===== config.mk =====
export PLATFORM = ihp-sg13g2
export DESIGN_NAME = cmp_cmd_queue
export DESIGN_NICKNAME = d
export VERILOG_FILES = /design/src/rtl/cmp_cmd_queue.sv
export SDC_FILE = /design/constraint.sdc
export NUM_CORES = 1
export LEC_CHECK = 0
export BUFFER_PORTS_ARGS = -buffer_cell sg13g2_buf_4
export CORE_ASPECT_RATIO = 1.4
export CORE_MARGIN = 22
export CORE_UTILIZATION = 45
export CTS_BUF_LIST = sg13g2_buf_8 sg13g2_buf_16
export DETAILED_ROUTE_END_ITERATION = 10
export PLACE_DENSITY = 0.66
export SLEW_MARGIN = 10
export SYNTH_ARGS = -nofsm -noshare
export SYNTH_HDL_FRONTEND = slang
export SYNTH_SLANG_ARGS = --single-unit

===== constraint.sdc =====
create_clock -name clk -period 1.5 [get_ports clk]
set_clock_uncertainty 0.1 [all_clocks]
set_input_delay 0.15 -clock clk [delete_from_list [all_inputs] [get_ports clk]]
set_output_delay 0.15 -clock clk [all_outputs]
set_load 0.005 [all_outputs]

===== src/rtl/cmp_cmd_queue.sv =====
// Command FIFO in front of the mini comparator: buffers (sel, a, b) commands,
// drives the head entry to the comparator and returns tagged, registered results.
module cmp_cmd_queue #(
   parameter int N     = 8,
   parameter int DEPTH = 4,
   parameter int TAGW  = 8
) (
   input  logic                       clk,
   input  logic                       rst_n,
   input  logic                       in_valid,
   output logic                       in_ready,
   input  logic [2:0]                 in_sel,
   input  logic [N-1:0]               in_a,
   input  logic [N-1:0]               in_b,
   output logic [2:0]                 cmp_sel,
   output logic [N-1:0]               cmp_value1,
   output logic [N-1:0]               cmp_value2,
   input  logic                       cmp_out,
   output logic                       res_valid,
   input  logic                       res_ready,
   output logic                       res_bit,
   output logic [TAGW-1:0]            res_tag,
   output logic [$clog2(DEPTH):0]     level,
   output logic [15:0]                true_cnt
);

   localparam int AW = $clog2(DEPTH);
   localparam int LW = AW + 1;

   logic [2:0]      sel_mem [DEPTH];
   logic [N-1:0]    a_mem   [DEPTH];
   logic [N-1:0]    b_mem   [DEPTH];
   logic [AW-1:0]   wr_ptr;
   logic [AW-1:0]   rd_ptr;
   logic [TAGW-1:0] tag_cnt;
   logic            push;
   logic            fire;
   logic            empty;

   assign empty    = (level == '0);
   assign in_ready = (level != LW'(DEPTH));
   assign push     = in_valid && in_ready;
   assign fire     = !empty && (!res_valid || res_ready);

   assign cmp_sel    = empty ? 3'b000 : sel_mem[rd_ptr];
   assign cmp_value1 = empty ? '0     : a_mem[rd_ptr];
   assign cmp_value2 = empty ? '0     : b_mem[rd_ptr];

   // Storage array carries no reset; only pointers and level define validity.
   always_ff @(posedge clk) begin
      if (push) begin
         sel_mem[wr_ptr] <= in_sel;
         a_mem[wr_ptr]   <= in_a;
         b_mem[wr_ptr]   <= in_b;
      end
   end

   always_ff @(posedge clk) begin
      if (!rst_n) begin
         wr_ptr    <= '0;
         rd_ptr    <= '0;
         level     <= '0;
         tag_cnt   <= '0;
         res_valid <= 1'b0;
         res_bit   <= 1'b0;
         res_tag   <= '0;
         true_cnt  <= '0;
      end else begin
         if (push)
            wr_ptr <= wr_ptr + AW'(1);
         if (fire)
            rd_ptr <= rd_ptr + AW'(1);

         if (push && !fire)
            level <= level + LW'(1);
         else if (fire && !push)
            level <= level - LW'(1);

         // A new result may replace one being handed off in the same cycle.
         if (fire) begin
            res_bit   <= cmp_out;
            res_tag   <= tag_cnt;
            tag_cnt   <= tag_cnt + TAGW'(1);
            res_valid <= 1'b1;
         end else if (res_valid && res_ready) begin
            res_valid <= 1'b0;
         end

         if (res_valid && res_ready && res_bit && (true_cnt != 16'hFFFF))
            true_cnt <= true_cnt + 16'd1;
      end
   end

endmodule


### After elaboration in Yosys (flattened, before gate mapping)

Memory sizes are Yosys's and may differ from the RTL's. A register that Yosys moved wholly into a read port is not among the register bits.
Index checks and enable logic that the tools add are counted.

* eq/ne operators: 2
* $add $sub $neg: 6
* mux-type cells: 15
* reduce and logical (&&, ||, !) cells: 15

Operators with widths (count)
* 16-bit by 1-bit adder with 16-bit output (second input constant): 1
* 8-bit 2-to-1 mux: 2
* 16-bit != test (second input constant): 1
* 2-bit 2-to-1 mux: 6
* 3-bit 2-to-1 mux: 3
* 8-bit by 1-bit adder with 8-bit output (second input constant): 1
* 1-bit logical AND: 7
* 2-bit by 1-bit adder with 2-bit output (second input constant): 2
* 1-bit zero test: 4
* 1-bit 2-to-1 mux: 4
* 2-bit nonzero test: 2
* 3-bit by 1-bit adder with 3-bit output (second input constant): 1
* 3-bit zero test: 1
* 3-bit != test (second input constant): 1
* 3-bit by 1-bit subtractor with 3-bit output (second input constant): 1
* 1-bit logical OR: 1

* output and inout port bits: 49
* memories: 3
* bits of input ports: 24
* bits in writable memories: 76
* bits in registers: 41

Memory list
* a_mem: depth 4, width 8, rd ports 1, clocked after memory_dff 1, write ports 1, RTL line 31 `logic [N-1:0] a_mem [DEPTH];`
* b_mem: depth 4, width 8, rd ports 1, clocked after memory_dff 1, write ports 1, RTL line 32 `logic [N-1:0] b_mem [DEPTH];`
* sel_mem: depth 4, width 3, rd ports 1, clocked after memory_dff 1, write ports 1, RTL line 30 `logic [2:0] sel_mem [DEPTH];`

### Longest topological paths before layout

Gate-level depths: netlist of run 1.

* depth after elaboration: 6
* depth in mapped cells: 7
* depth with buffers taken out: 4

### Worst setup path after synthesis of run 1

OpenSTA, ideal clock, no wires.

* path type: register to register
* from: register true_cnt[2]
* to: register true_cnt[10]
* path buffers: 1
* required time: 1.278 ns
* clock period less this slack: 1.153 ns
* path slack: 0.347 ns
* stages on the path, launching flop included: 6
* data arrival time: 0.931 ns
* setup time: 0.122 ns
* cells stage by stage: dfrbpq_1 -> buf_8 -> and4_1 -> nand3_1 -> nor4_2 -> mux2_1

* longest elaborated chain between the ends: 2

RTL lines
* from (decl): RTL line 24 `output logic [15:0] true_cnt`
* from (signal assigned): RTL line 90 `true_cnt <= true_cnt + 16'd1;`
* branches (longest 2 deep; another with 16-bit by 1-bit adder with 16-bit output)

Parallel ways; which one is timed is not known.
A chain may end at the register's enable or synchronous reset.

==> impl_metrics.prom, run 1 <==
# TYPE chip_impl_metric gauge
chip_impl_info{name="critPathCaptureType",value="primary output"} 1
chip_impl_metric{name="r2r_slack",unit="ns"} 0.15
chip_impl_metric{name="first_global_vias",unit=""} 4170
chip_impl_metric{name="start_util",unit="%"} 45.4
chip_impl_metric{name="timing.hold.worst_path_depth",unit=""} 3
chip_impl_metric{name="comb_power_share",unit="%"} 11.9
chip_impl_metric{name="min_period",unit="ns"} 1.42
chip_impl_metric{name="gp_weighted_congestion",unit=""} 0.509
chip_impl_info{name="crit_chain",value="buf_8 -> mux4_1 -> and2_1 -> buf_4"} 1
chip_impl_metric{name="setup-violations-final",unit=""} 0
chip_impl_metric{name="multi_input_area",unit="um^2"} 3990
chip_impl_metric{name="wirelength_metal2",unit="um"} 10300
chip_impl_metric{name="peakVddDrop",unit="uV"} 20800
chip_impl_metric{name="first_pass_grt_wire_length",unit="um"} 28200
chip_impl_metric{name="synth_warnings",unit=""} 1
chip_impl_info{name="whs_endpoint",value="res_valid"} 1
chip_impl_metric{name="first_pass_iters",unit=""} 4
chip_impl_metric{name="global_route.usage.total",unit="%"} 6.57
chip_impl_metric{name="reg2regPathDepth",unit=""} 7
chip_impl_metric{name="critical_path_required",unit="ns"} 1.25
chip_impl_metric{name="floorplan.core_area",unit="um^2"} 22700
chip_impl_info{name="timing_worst_setup_path_type",value="reg2out"} 1
chip_impl_metric{name="tightestPinTransition",unit="ns"} 0.322
chip_impl_metric{name="grt_antenna_before_repair",unit=""} 0
chip_impl_metric{name="highest_attainable_clock_frequency",unit="MHz"} 704
chip_impl_metric{name="design.portCount",unit=""} 73
chip_impl_metric{name="worstSkewPairLatency",unit="ns"} 0.36
chip_impl_metric{name="final_setup_tns",unit="ns"} 0
chip_impl_metric{name="metal4WireLength",unit="um"} 156
chip_impl_metric{name="avg_inst_size_synth",unit="um^2"} 23.2
chip_impl_metric{name="regArea",unit="um^2"} 5830
chip_impl_info{name="root_buffer",value="sg13g2_buf_8"} 1
chip_impl_info{name="rsz0062_at_grt",value="no"} 1
chip_impl_info{name="critical_path.startpoint_type",value="register"} 1
chip_impl_metric{name="timing.final.crit_share",unit="%"} 94.7
chip_impl_info{name="synth_top_cells_by_count",value="sg13g2_dfrbpq_1, sg13g2_mux2_1, sg13g2_and2_1, sg13g2_nor2_1, sg13g2_a21oi_1"} 1
chip_impl_metric{name="grt-ovfl-total",unit=""} 0
chip_impl_metric{name="num_tap_cells",unit=""} 0
chip_impl_metric{name="critical_path_arrival",unit="ns"} 1.17
chip_impl_metric{name="slowest_delay",unit="ns"} 0.26
chip_impl_metric{name="power.switching",unit="W"} 0.00193
chip_impl_info{name="cts_tree",value="done"} 1
chip_impl_metric{name="count_of_final_max_slew_check_failures",unit=""} 0
chip_impl_info{name="worst_hold_path_type",value="in2reg"} 1
chip_impl_metric{name="timing.max_slew.rel_slack",unit="%"} 87.1
chip_impl_metric{name="power_density_cells",unit="nW/um^2"} 788
chip_impl_metric{name="timing_hold_violations_final",unit=""} 0
chip_impl_metric{name="cts_made_buffers",unit=""} 49
chip_impl_info{name="rr_startpoint",value="level[1]"} 1
chip_impl_metric{name="numPortBuffers",unit=""} 72
chip_impl_metric{name="sw_frac_of_total",unit="%"} 17.3
chip_impl_info{name="dominantRegCellSynth",value="sg13g2_dfrbpq_1"} 1
chip_impl_metric{name="h_tree_levels",unit=""} 5
chip_impl_metric{name="dr.first_iter.drc_count",unit=""} 103
chip_impl_metric{name="final_layout_size_suffix_gt1_share",unit="%"} 20.4
chip_impl_metric{name="cts.reportedPaths.clkPinSlew",unit="ns"} 0.02
chip_impl_metric{name="synthesized_netlist_cell_count",unit=""} 443
chip_impl_metric{name="clockBufferDepth",unit=""} 3
chip_impl_metric{name="detail_route.wirelength",unit="um"} 18000
chip_impl_metric{name="wl_per_instance",unit="um"} 24.8
chip_impl_metric{name="power_leakage",unit="nW"} 654
chip_impl_info{name="timing.hold.worst.start",value="res_ready"} 1
chip_impl_metric{name="clockPowerShare",unit="%"} 39.4
chip_impl_metric{name="diodes",unit=""} 0
chip_impl_metric{name="cellInternalPower",unit="W"} 0.00922
chip_impl_metric{name="post_drt_via_cell_ratio",unit=""} 5.41
chip_impl_metric{name="ys_seq_area_share",unit="%"} 56.6
chip_impl_metric{name="floorplan.die_area",unit="um^2"} 38300
chip_impl_info{name="failing_checks",value="max-fanout violations"} 1
chip_impl_metric{name="post_synth_num_cell_types",unit=""} 32
chip_impl_metric{name="fanout_violations",unit=""} 1
chip_impl_metric{name="dieHeight",unit="um"} 223
chip_impl_metric{name="die_width",unit="um"} 172
chip_impl_metric{name="synth_top_area_share",unit="%"} 56.6
chip_impl_metric{name="dr_wl_metal3",unit="um"} 7520
chip_impl_metric{name="netlist_area",unit="um^2"} 10300
chip_impl_info{name="synth_most_common_cell",value="sg13g2_dfrbpq_1"} 1
chip_impl_info{name="status",value="finished with violations"} 1
chip_impl_metric{name="fill_cells",unit=""} 1078
chip_impl_metric{name="cts_sinks",unit=""} 119
chip_impl_metric{name="drv_cap",unit=""} 0
chip_impl_info{name="r2r-end",value="tag_cnt[2]"} 1
chip_impl_metric{name="ys_seq_elements",unit=""} 119
chip_impl_metric{name="num_vias",unit=""} 3927
chip_impl_metric{name="total_power",unit="W"} 0.0111
chip_impl_metric{name="synthToLayoutAreaGrowth",unit="%"} 37.4
chip_impl_metric{name="nets",unit=""} 743
chip_impl_metric{name="critical_path_peak_fanout",unit=""} 5
chip_impl_metric{name="place.detailed.hpwl",unit="um"} 13700
chip_impl_info{name="synth.area.top_cells",value="sg13g2_dfrbpq_1, sg13g2_mux2_1, sg13g2_mux4_1, sg13g2_and2_1, sg13g2_buf_8"} 1
chip_impl_info{name="cp_slowest_cell",value="sg13g2_dfrbpq_2"} 1
chip_impl_metric{name="route.antenna.remaining_nets",unit=""} 0
chip_impl_metric{name="rows",unit=""} 47
chip_impl_metric{name="share_seq_of_total_power",unit="%"} 48.7
chip_impl_metric{name="drc",unit=""} 0
chip_impl_metric{name="grt_max_degree",unit=""} 17
chip_impl_info{name="most_area_hungry_cell_type_in_the_yosys_netlist",value="sg13g2_dfrbpq_1"} 1
==> what timing repair did <==
action | 4_1_cts | 5_1_grt
setup buffers | 0 | 1
endpoints found under the hold margin | 83 | 0
setup endpoints to repair | 17 | 17
hold buffers | 22 | 0
gates cloned | 0 | 0
pin swaps | 0 | 2
gates resized for setup | 2 | 7
==> area by class of cell <==
| type | instances | area share [%] |
|---|---|---|
| sequential | 119 | 41.2 |
| multi-input combinational | 282 | 28.2 |
| timing repair buffer | 138 | 13.1 |
| clock buffer | 49 | 10.6 |
| tie | 119 | 6.10 |
| inverter | 10 | 0.385 |
| clock inverter | 9 | 0.346 |
==> registers in the layout (all words and copies together), names as in the netlist, 2 cells and up, named ones only <==
signal,cells
rd_ptr,2
res_tag,8
sel_mem,12
a_mem,32
b_mem,32
tag_cnt,8
wr_ptr,2
true_cnt,16
level,3
==> critical path, delay by kind of cell, from the launching register on <==
kind                   cells  cell delay (ns)
flip-flops                 1             0.26
multiplexers               1             0.25
buffers and inverters      2             0.20
AND/OR/NAND/NOR            1             0.09
==> logic make-up after synthesis <==
logic type	share of synthesized area, %
mux	22.0
buf+inv	4.58
other cells	0.0705
compound gates	4.02
xor+xnor	1.27
simple gates	11.5
flops	56.6
==> cells in the final DEF (no fill, tap or decap), types with 3 or more instances in the layout <==
cell,count
sg13g2_dfrbpq_1,117
sg13g2_and4_1,4
sg13g2_nor3_1,10
sg13g2_buf_8,39
sg13g2_o21ai_1,14
sg13g2_mux2_1,85
sg13g2_xnor2_1,7
sg13g2_nand4_1,7
sg13g2_nand2_1,18
sg13g2_buf_16,16
sg13g2_nand3_1,15
sg13g2_mux4_1,19
sg13g2_tiehi,119
sg13g2_and3_1,4
sg13g2_buf_2,6
sg13g2_buf_1,29
sg13g2_inv_1,19
sg13g2_buf_4,75
sg13g2_nor2_1,28
sg13g2_and2_1,28
sg13g2_dlygate4sd3_1,22
sg13g2_a21o_1,3
sg13g2_nor3_2,3
sg13g2_a21oi_1,21
==> metrics by stage <==
stage               setup WS [ns]  cells  util (%)  hold WS, ns  cell area (um^2)
floorplan                   0.347    561         -        0.156             11200
finish                     0.0793    726      62.4       0.0520             14200
global route              0.00399    726      62.4       0.0548             14200
CTS                       0.00455    725      62.2       0.0375             14100
global placement            0.215    645      53.7        0.204             12200
detailed placement          0.164    645      53.7        0.206             12200
==> power by group through the flow <==
stage	clock, W	combinational, W	sequential [W]
4_1_cts	0.00445	0.00132	0.00543
5_1_grt	0.00461	0.00144	0.00548
6_report	0.00439	0.00133	0.00542
3_3_place_gp	0	0.00125	0.00543
2_1_floorplan	0	0.000941	0.00533
3_5_place_dp	0	0.00127	0.00545
==> layer usage <==
layer | track usage, % | part of all wire [%] | vias to the layer above
Metal1 | - | - | 2137
Metal2 | 17.3 | 57 | 1757
Metal3 | 9.85 | 42 | 33
Metal4 | 0 | 0.87 | 0
Metal5 | 0 | 0 | -
==> worst max-delay path by stage <==
| stage | from | to | slack (ns) |
|---|---|---|---|
| 2_1_floorplan | true_cnt[2] | true_cnt[10] | 0.35 |
| 3_3_place_gp | in_valid | b_mem[3][3] | 0.22 |
| 3_5_place_dp | level[0] | b_mem[3][3] | 0.16 |
| 4_1_cts | register | cmp_value1[2] | 0.005 |
| 5_1_grt | register | cmp_value1[7] | 0.004 |
| 6_report | register | cmp_value1[7] | 0.08 |
(Power assumes the default switching activity.)
==> run 2: changes to the inputs <==
PLACE_DENSITY = 0.69   (was 0.66)
clock period = 1.3 ns   (was 1.5 ns; I/O delays follow)
==> run 2 against run 1 <==
  * The flow finishes with violations (max-fanout violations, negative setup slack)
  * Cell count grew 4.3%
  * Clock power grew 16%
  * Largest power group unchanged
  * Worst setup slack lost 0.17 ns
  * Critical path depth grew 2
  * Non-clock buffer count grew 31
==> impl_metrics.prom, run 2 (same netlist as run 1, synthesis figures left out) <==
# TYPE chip_impl_metric gauge
chip_impl_metric{name="floorplan.die_area",unit="um^2"} 38300
chip_impl_info{name="layout_commonest_cell",value="sg13g2_tiehi"} 1
chip_impl_metric{name="numPortBuffers",unit=""} 72
chip_impl_info{name="worst_hold_path_type",value="in2reg"} 1
chip_impl_metric{name="count_of_final_max_slew_check_failures",unit=""} 0
chip_impl_metric{name="min_period",unit="ns"} 1.39
chip_impl_info{name="cts_tree",value="done"} 1
chip_impl_metric{name="power_density_cells",unit="nW/um^2"} 894
chip_impl_metric{name="clockBufferDepth",unit=""} 3
chip_impl_metric{name="hold_ws",unit="ns"} 0.0246
chip_impl_metric{name="total_power",unit="W"} 0.0130
chip_impl_metric{name="critical_path_peak_fanout",unit=""} 5
chip_impl_info{name="rsz0062_at_grt",value="yes"} 1
chip_impl_metric{name="grt-ovfl-total",unit=""} 0
chip_impl_metric{name="critical_path_arrival",unit="ns"} 1.16
chip_impl_metric{name="cts.reportedPaths.clkPinSlew",unit="ns"} 0.02
chip_impl_metric{name="wirelength_metal2",unit="um"} 11100
chip_impl_metric{name="place.detailed.hpwl",unit="um"} 13800
chip_impl_metric{name="cts_made_buffers",unit=""} 49
chip_impl_info{name="failing_checks",value="max-fanout violations, negative setup slack"} 1
chip_impl_metric{name="h_tree_levels",unit=""} 5
chip_impl_metric{name="worstSkewPairLatency",unit="ns"} 0.36
chip_impl_metric{name="first_global_vias",unit=""} 4381
chip_impl_metric{name="post_drt_via_cell_ratio",unit=""} 5.44
chip_impl_info{name="timing_worst_setup_path_type",value="reg2out"} 1
chip_impl_metric{name="finalWorstSetupSlack",unit="ns"} -0.0912
chip_impl_info{name="final_cell_mix",value="sg13g2_tiehi, sg13g2_dfrbpq_1, sg13g2_mux2_1"} 1
chip_impl_metric{name="dieHeight",unit="um"} 223
chip_impl_metric{name="drc",unit=""} 0
chip_impl_metric{name="rows",unit=""} 47
chip_impl_metric{name="diodes",unit=""} 0
chip_impl_metric{name="final_core_utilization",unit="%"} 64.2
chip_impl_metric{name="grt_max_degree",unit=""} 17
chip_impl_metric{name="die_width",unit="um"} 172
chip_impl_metric{name="route.antenna.remaining_nets",unit=""} 0
chip_impl_metric{name="nets",unit=""} 774
chip_impl_metric{name="synthToLayoutAreaGrowth",unit="%"} 41.4
chip_impl_metric{name="setup-violations-final",unit=""} 19
chip_impl_metric{name="metal4WireLength",unit="um"} 314
chip_impl_info{name="largest_registers",value="a_mem (32), b_mem (32), true_cnt (16)"} 1
chip_impl_metric{name="global_route.usage.total",unit="%"} 6.97
chip_impl_metric{name="timing.max_slew.rel_slack",unit="%"} 89.6
chip_impl_metric{name="highest_attainable_clock_frequency",unit="MHz"} 719
chip_impl_metric{name="detail_route.wirelength",unit="um"} 19100
chip_impl_metric{name="first_pass_iters",unit=""} 4
chip_impl_metric{name="num_tap_cells",unit=""} 0
chip_impl_metric{name="start_util",unit="%"} 45.4
chip_impl_metric{name="number_of_cells_in_the_design_after_placement",unit=""} 657
chip_impl_metric{name="dr.first_iter.drc_count",unit=""} 153
chip_impl_metric{name="tightestPinTransition",unit="ns"} 0.260
chip_impl_metric{name="final_setup_tns",unit="ns"} -1.51
chip_impl_metric{name="first_pass_grt_wire_length",unit="um"} 29600
chip_impl_metric{name="num_vias",unit=""} 4116
chip_impl_metric{name="timing.final.crit_share",unit="%"} 107
chip_impl_metric{name="final_layout_size_suffix_gt1_share",unit="%"} 23.0
chip_impl_info{name="critical_path.startpoint_type",value="register"} 1
chip_impl_metric{name="fanout_violations",unit=""} 1
chip_impl_info{name="root_buffer",value="sg13g2_buf_8"} 1
chip_impl_metric{name="stdcell_count",unit=""} 757
chip_impl_info{name="status",value="finished with violations"} 1
chip_impl_metric{name="peakVddDrop",unit="uV"} 15000
chip_impl_metric{name="floorplan.core_area",unit="um^2"} 22700
chip_impl_metric{name="wl_per_instance",unit="um"} 25.2
chip_impl_metric{name="fill_cells",unit=""} 1047
chip_impl_metric{name="timing_hold_violations_final",unit=""} 0
chip_impl_metric{name="cts_sinks",unit=""} 119
chip_impl_metric{name="dr_wl_metal3",unit="um"} 7690
chip_impl_metric{name="critical_path_required",unit="ns"} 1.07
chip_impl_info{name="critPathCaptureType",value="primary output"} 1
chip_impl_metric{name="design.portCount",unit=""} 73
chip_impl_metric{name="gp_weighted_congestion",unit=""} 0.511
chip_impl_metric{name="drv_cap",unit=""} 0
chip_impl_metric{name="grt_antenna_before_repair",unit=""} 0
chip_impl_metric{name="power_leakage",unit="nW"} 638
-- run 2: cell count changes in the layout (fill, tap and decap cells not counted), moves of 3 or more --
cell	delta
sg13g2_and2_1	-3
sg13g2_and2_2	+3
sg13g2_buf_1	+16
sg13g2_buf_2	+7
sg13g2_buf_4	+3
sg13g2_buf_8	+4
sg13g2_dfrbpq_1	-3
sg13g2_dfrbpq_2	+3
-- run 2: area by class of cell --
class	count	area (um^2)	area share [%]
sequential	119	5840	40.1
multi-input combinational	282	4030	27.7
timing repair buffer	169	2220	15.2
clock buffer	49	1500	10.3
tie	119	864	5.93
inverter	10	54.4	0.374
clock inverter	9	49.0	0.336
-- run 2: power by group --
group / internal (W) / total, W / switching, W
combinational: 0.00111 / 0.00167 / 0.000565
clock: 0.00366 / 0.00510 / 0.00144
sequential: 0.00596 / 0.00624 / 0.000277
-- run 2: path summary, 6_finish.rpt --
kind,start,endpoint,slack [ns],cells after the start
worst max-delay path,level[0],cmp_value1[5],-0.09,6
worst min-delay path,res_ready,res_valid,0.02,3
worst max register to register,level[0],a_mem[3][3],0.04,6
worst min register to register,a_mem[3][0],a_mem[3][0],0.21,1
-- run 2: routing by layer --
metal | GRT usage [%] | vias up
Metal1 | - | 2201
Metal3 | 10.0 | 72
Metal4 | 0 | 2
Metal5 | 0 | -
Metal2 | 18.9 | 1841
-- run 2: timing repair --
action                                 4_1_cts  5_1_grt
hold buffers                                22        0
setup endpoints to repair                   19       41
endpoints found under the hold margin       84        0
pin swaps                                    1        6
setup buffers                                3       17
resized for setup                           15       19
-- run 2: metrics by stage --
| step | instance area (um^2) | setup WS, ns |
|---|---|---|
| finish | 14600 | -0.0912 |
| global route | 14600 | -0.167 |
| CTS | 14300 | -0.109 |
| detailed placement | 12300 | 0.0105 |
| global placement | 12300 | 0.0358 |
| floorplan | 11200 | 0.147 |
-- run 2: worst max-delay path: stages (launching register included) --
cell and delay (ns):
sg13g2_dfrbpq_2 0.19, sg13g2_buf_8 0.08, sg13g2_or3_1 0.19, sg13g2_buf_8 0.11, sg13g2_buf_8 0.08, sg13g2_and2_2 0.09
sg13g2_buf_4 0.07
==> run 3: changes to the inputs <==
CELL_PAD_IN_SITES_DETAIL_PLACEMENT = 1   (was default)
CELL_PAD_IN_SITES_GLOBAL_PLACEMENT = 2   (was default)
CORE_UTILIZATION = 38   (was 45)
PLACE_DENSITY = default   (was 0.69)
PLACE_DENSITY_LB_ADDON = 0.1   (was default)
SKIP_CTS_REPAIR_TIMING = 1   (was default)
==> run 3 against run 2 <==
  * The run still ends with max-fanout violations, negative setup slack unresolved
  * Critical endpoint is now cmp_value2[7]
  * Register-to-register slack about the same
  * Cell area is 1.1% lower
  * Combinational power down 4%
  * Global-route usage fell by 0.64 points
  * Sequential share of layout area is 0.42 points higher
  * Clock power about the same
==> impl_metrics.prom, run 3 (same netlist as run 1, synthesis figures left out) <==
# TYPE chip_impl_metric gauge
chip_impl_info{name="root_buffer",value="sg13g2_buf_8"} 1
chip_impl_metric{name="slowest_delay",unit="ns"} 0.23
chip_impl_metric{name="reg2regPathDepth",unit=""} 7
chip_impl_metric{name="dr.first_iter.drc_count",unit=""} 125
chip_impl_metric{name="worstSkewPairLatency",unit="ns"} 0.36
chip_impl_info{name="critPathCaptureType",value="primary output"} 1
chip_impl_metric{name="final_layout_size_suffix_gt1_share",unit="%"} 21.4
chip_impl_metric{name="number_of_cells_in_the_design_after_placement",unit=""} 658
chip_impl_metric{name="num_vias",unit=""} 3960
chip_impl_metric{name="highest_attainable_clock_frequency",unit="MHz"} 743
chip_impl_metric{name="grt_antenna_before_repair",unit=""} 0
chip_impl_metric{name="count_of_final_max_slew_check_failures",unit=""} 0
chip_impl_metric{name="critical_path_required",unit="ns"} 1.07
chip_impl_metric{name="timing.hold.worst_path_depth",unit=""} 3
chip_impl_metric{name="timing.final.crit_share",unit="%"} 104
chip_impl_info{name="worst_hold_path_type",value="in2reg"} 1
chip_impl_info{name="largest_registers",value="a_mem (32), b_mem (32), true_cnt (16)"} 1
chip_impl_metric{name="dieHeight",unit="um"} 239
chip_impl_metric{name="post_drt_via_cell_ratio",unit=""} 5.27
chip_impl_info{name="layout_commonest_cell",value="sg13g2_tiehi"} 1
chip_impl_metric{name="diodes",unit=""} 0
chip_impl_info{name="crit_chain",value="buf_1 -> mux4_1 -> and2_2 -> buf_4"} 1
chip_impl_info{name="cts_tree",value="done"} 1
chip_impl_metric{name="stdcell_count",unit=""} 752
chip_impl_metric{name="rows",unit=""} 51
chip_impl_metric{name="synthToLayoutAreaGrowth",unit="%"} 39.9
chip_impl_metric{name="dr_wl_metal3",unit="um"} 8130
chip_impl_metric{name="place_ws",unit="ns"} 0.0171
chip_impl_info{name="critical_path.startpoint_type",value="register"} 1
chip_impl_metric{name="first_global_vias",unit=""} 4360
chip_impl_metric{name="cts_sinks",unit=""} 119
chip_impl_metric{name="critical_path_peak_fanout",unit=""} 4
chip_impl_metric{name="grt-ovfl-total",unit=""} 0
chip_impl_metric{name="gp_weighted_congestion",unit=""} 0.525
chip_impl_metric{name="cts.reportedPaths.clkPinSlew",unit="ns"} 0.02
chip_impl_metric{name="min_period",unit="ns"} 1.35
chip_impl_metric{name="power_leakage",unit="nW"} 823
chip_impl_metric{name="setup-violations-final",unit=""} 19
chip_impl_metric{name="cts_made_buffers",unit=""} 49
chip_impl_metric{name="global_route.usage.total",unit="%"} 6.33
chip_impl_metric{name="h_tree_levels",unit=""} 5
chip_impl_metric{name="route.antenna.remaining_nets",unit=""} 0
chip_impl_metric{name="place.detailed.hpwl",unit="um"} 15000
chip_impl_metric{name="drc",unit=""} 0
chip_impl_info{name="final_cell_mix",value="sg13g2_tiehi, sg13g2_dfrbpq_1, sg13g2_mux2_1"} 1
chip_impl_metric{name="timing.max_slew.rel_slack",unit="%"} 87.6
chip_impl_metric{name="wirelength_metal2",unit="um"} 12000
chip_impl_metric{name="fill_cells",unit=""} 1654
chip_impl_metric{name="fanout_violations",unit=""} 1
chip_impl_metric{name="clockBufferDepth",unit=""} 3
chip_impl_metric{name="critical_path_arrival",unit="ns"} 1.12
chip_impl_info{name="r2r-end",value="b_mem[0][6]"} 1
chip_impl_metric{name="start_util",unit="%"} 38.5
chip_impl_metric{name="nets",unit=""} 769
chip_impl_info{name="failing_checks",value="max-fanout violations, negative setup slack"} 1
chip_impl_metric{name="finalWorstSetupSlack",unit="ns"} -0.0461
chip_impl_metric{name="design.portCount",unit=""} 73
chip_impl_metric{name="final_cell_area",unit="um^2"} 14400
chip_impl_metric{name="peakVddDrop",unit="uV"} 8230
chip_impl_metric{name="tightestPinTransition",unit="ns"} 0.311
chip_impl_metric{name="timing_hold_violations_final",unit=""} 0
chip_impl_info{name="timing.hold.worst.start",value="res_ready"} 1
chip_impl_info{name="rr_startpoint",value="level[0]"} 1
chip_impl_metric{name="metal4WireLength",unit="um"} 61
chip_impl_metric{name="detail_route.wirelength",unit="um"} 20200
chip_impl_metric{name="grt_max_degree",unit=""} 17
chip_impl_metric{name="floorplan.die_area",unit="um^2"} 43700
chip_impl_info{name="timing_worst_setup_path_type",value="reg2out"} 1
chip_impl_info{name="cp_slowest_cell",value="sg13g2_dfrbpq_2"} 1
chip_impl_metric{name="num_tap_cells",unit=""} 0
chip_impl_info{name="cpLargestDelayFamily",value="flip-flops"} 1
chip_impl_metric{name="numPortBuffers",unit=""} 72
chip_impl_metric{name="power_density_cells",unit="nW/um^2"} 900
chip_impl_metric{name="critical_path.n_buffers_inverters",unit=""} 2
chip_impl_info{name="whs_endpoint",value="res_valid"} 1
chip_impl_metric{name="first_pass_grt_wire_length",unit="um"} 31000
chip_impl_info{name="status",value="finished with violations"} 1
chip_impl_metric{name="first_pass_iters",unit=""} 4
chip_impl_metric{name="floorplan.core_area",unit="um^2"} 26700
chip_impl_metric{name="drv_cap",unit=""} 0
chip_impl_metric{name="placedInstanceArea",unit="um^2"} 12300
chip_impl_metric{name="r2r_slack",unit="ns"} 0.05
chip_impl_info{name="rsz0062_at_grt",value="yes"} 1
chip_impl_metric{name="die_width",unit="um"} 183
chip_impl_metric{name="wl_per_instance",unit="um"} 26.8
==> run 3: cell count changes in the layout (fill, tap and decap cells not counted), moves of 2 or more <==
cell and delta:
sg13g2_and2_1 +2, sg13g2_and2_2 -2, sg13g2_buf_8 -2, sg13g2_nor4_1 +2, sg13g2_nor4_2 -2
==> run 3: how the worst max path moves through the flow <==
stage | endpoint | slack [ns] | depth (start not counted)
final | cmp_value2[7] | -0.05 | 4
after global routing | cmp_value2[1] | -0.11 | 4
after CTS | cmp_value2[6] | -0.25 | 5
after detailed placement | true_cnt[10] | 0.02 | 4
after global placement | true_cnt[10] | 0.02 | 4
after floorplan | true_cnt[10] | 0.15 | 5
==> run 3: worst reg2reg max path: cells and delay by family (launching register included) <==
| kind | cells | stage delay, ns |
|---|---|---|
| AOI/OAI and AO/OA | 1 | 0.13 |
| buffers and inverters | 3 | 0.34 |
| DFF | 1 | 0.20 |
| muxes | 1 | 0.17 |
| and+or+nand+nor | 2 | 0.19 |
==> run 3: per-layer routing <==
layer   share of wire, %  track usage, %
Metal2                59            17.2
Metal3                40            9.01
Metal4              0.30               0
Metal5                 0               0
==> run 3: through the flow <==
step / power (W) / utilization [%] / setup TNS [ns] / hold WS [ns]
4_1_cts: 0.0129 / 51.8 / -3.57 / -0.171
5_1_grt: 0.0134 / 53.9 / -1.67 / 0.00806
3_5_place_dp: 0.00778 / 46.0 / 0 / 0.210
3_3_place_gp: 0.00773 / 46.0 / 0 / 0.203
6_report: 0.0130 / 53.9 / -0.329 / 0.00501
2_1_floorplan: 0.00724 / - / 0 / 0.136
==> run 3: layout make-up <==
type	count	area [um^2]	area share, %
Clock buffer	49	1500	10.4
Clock inverter	9	49.0	0.340
Inverter	10	54.4	0.378
Multi-Input combinational cell	282	3990	27.7
Sequential cell	119	5840	40.5
Tie cell	119	864	6.00
Timing Repair Buffer	164	2100	14.6
==> run 3: where the power goes <==
group,total [W],switching [W],internal (W)
Sequential,0.00623,0.000277,0.00596
Clock,0.00512,0.00146,0.00366
Combinational,0.00161,0.000551,0.00106
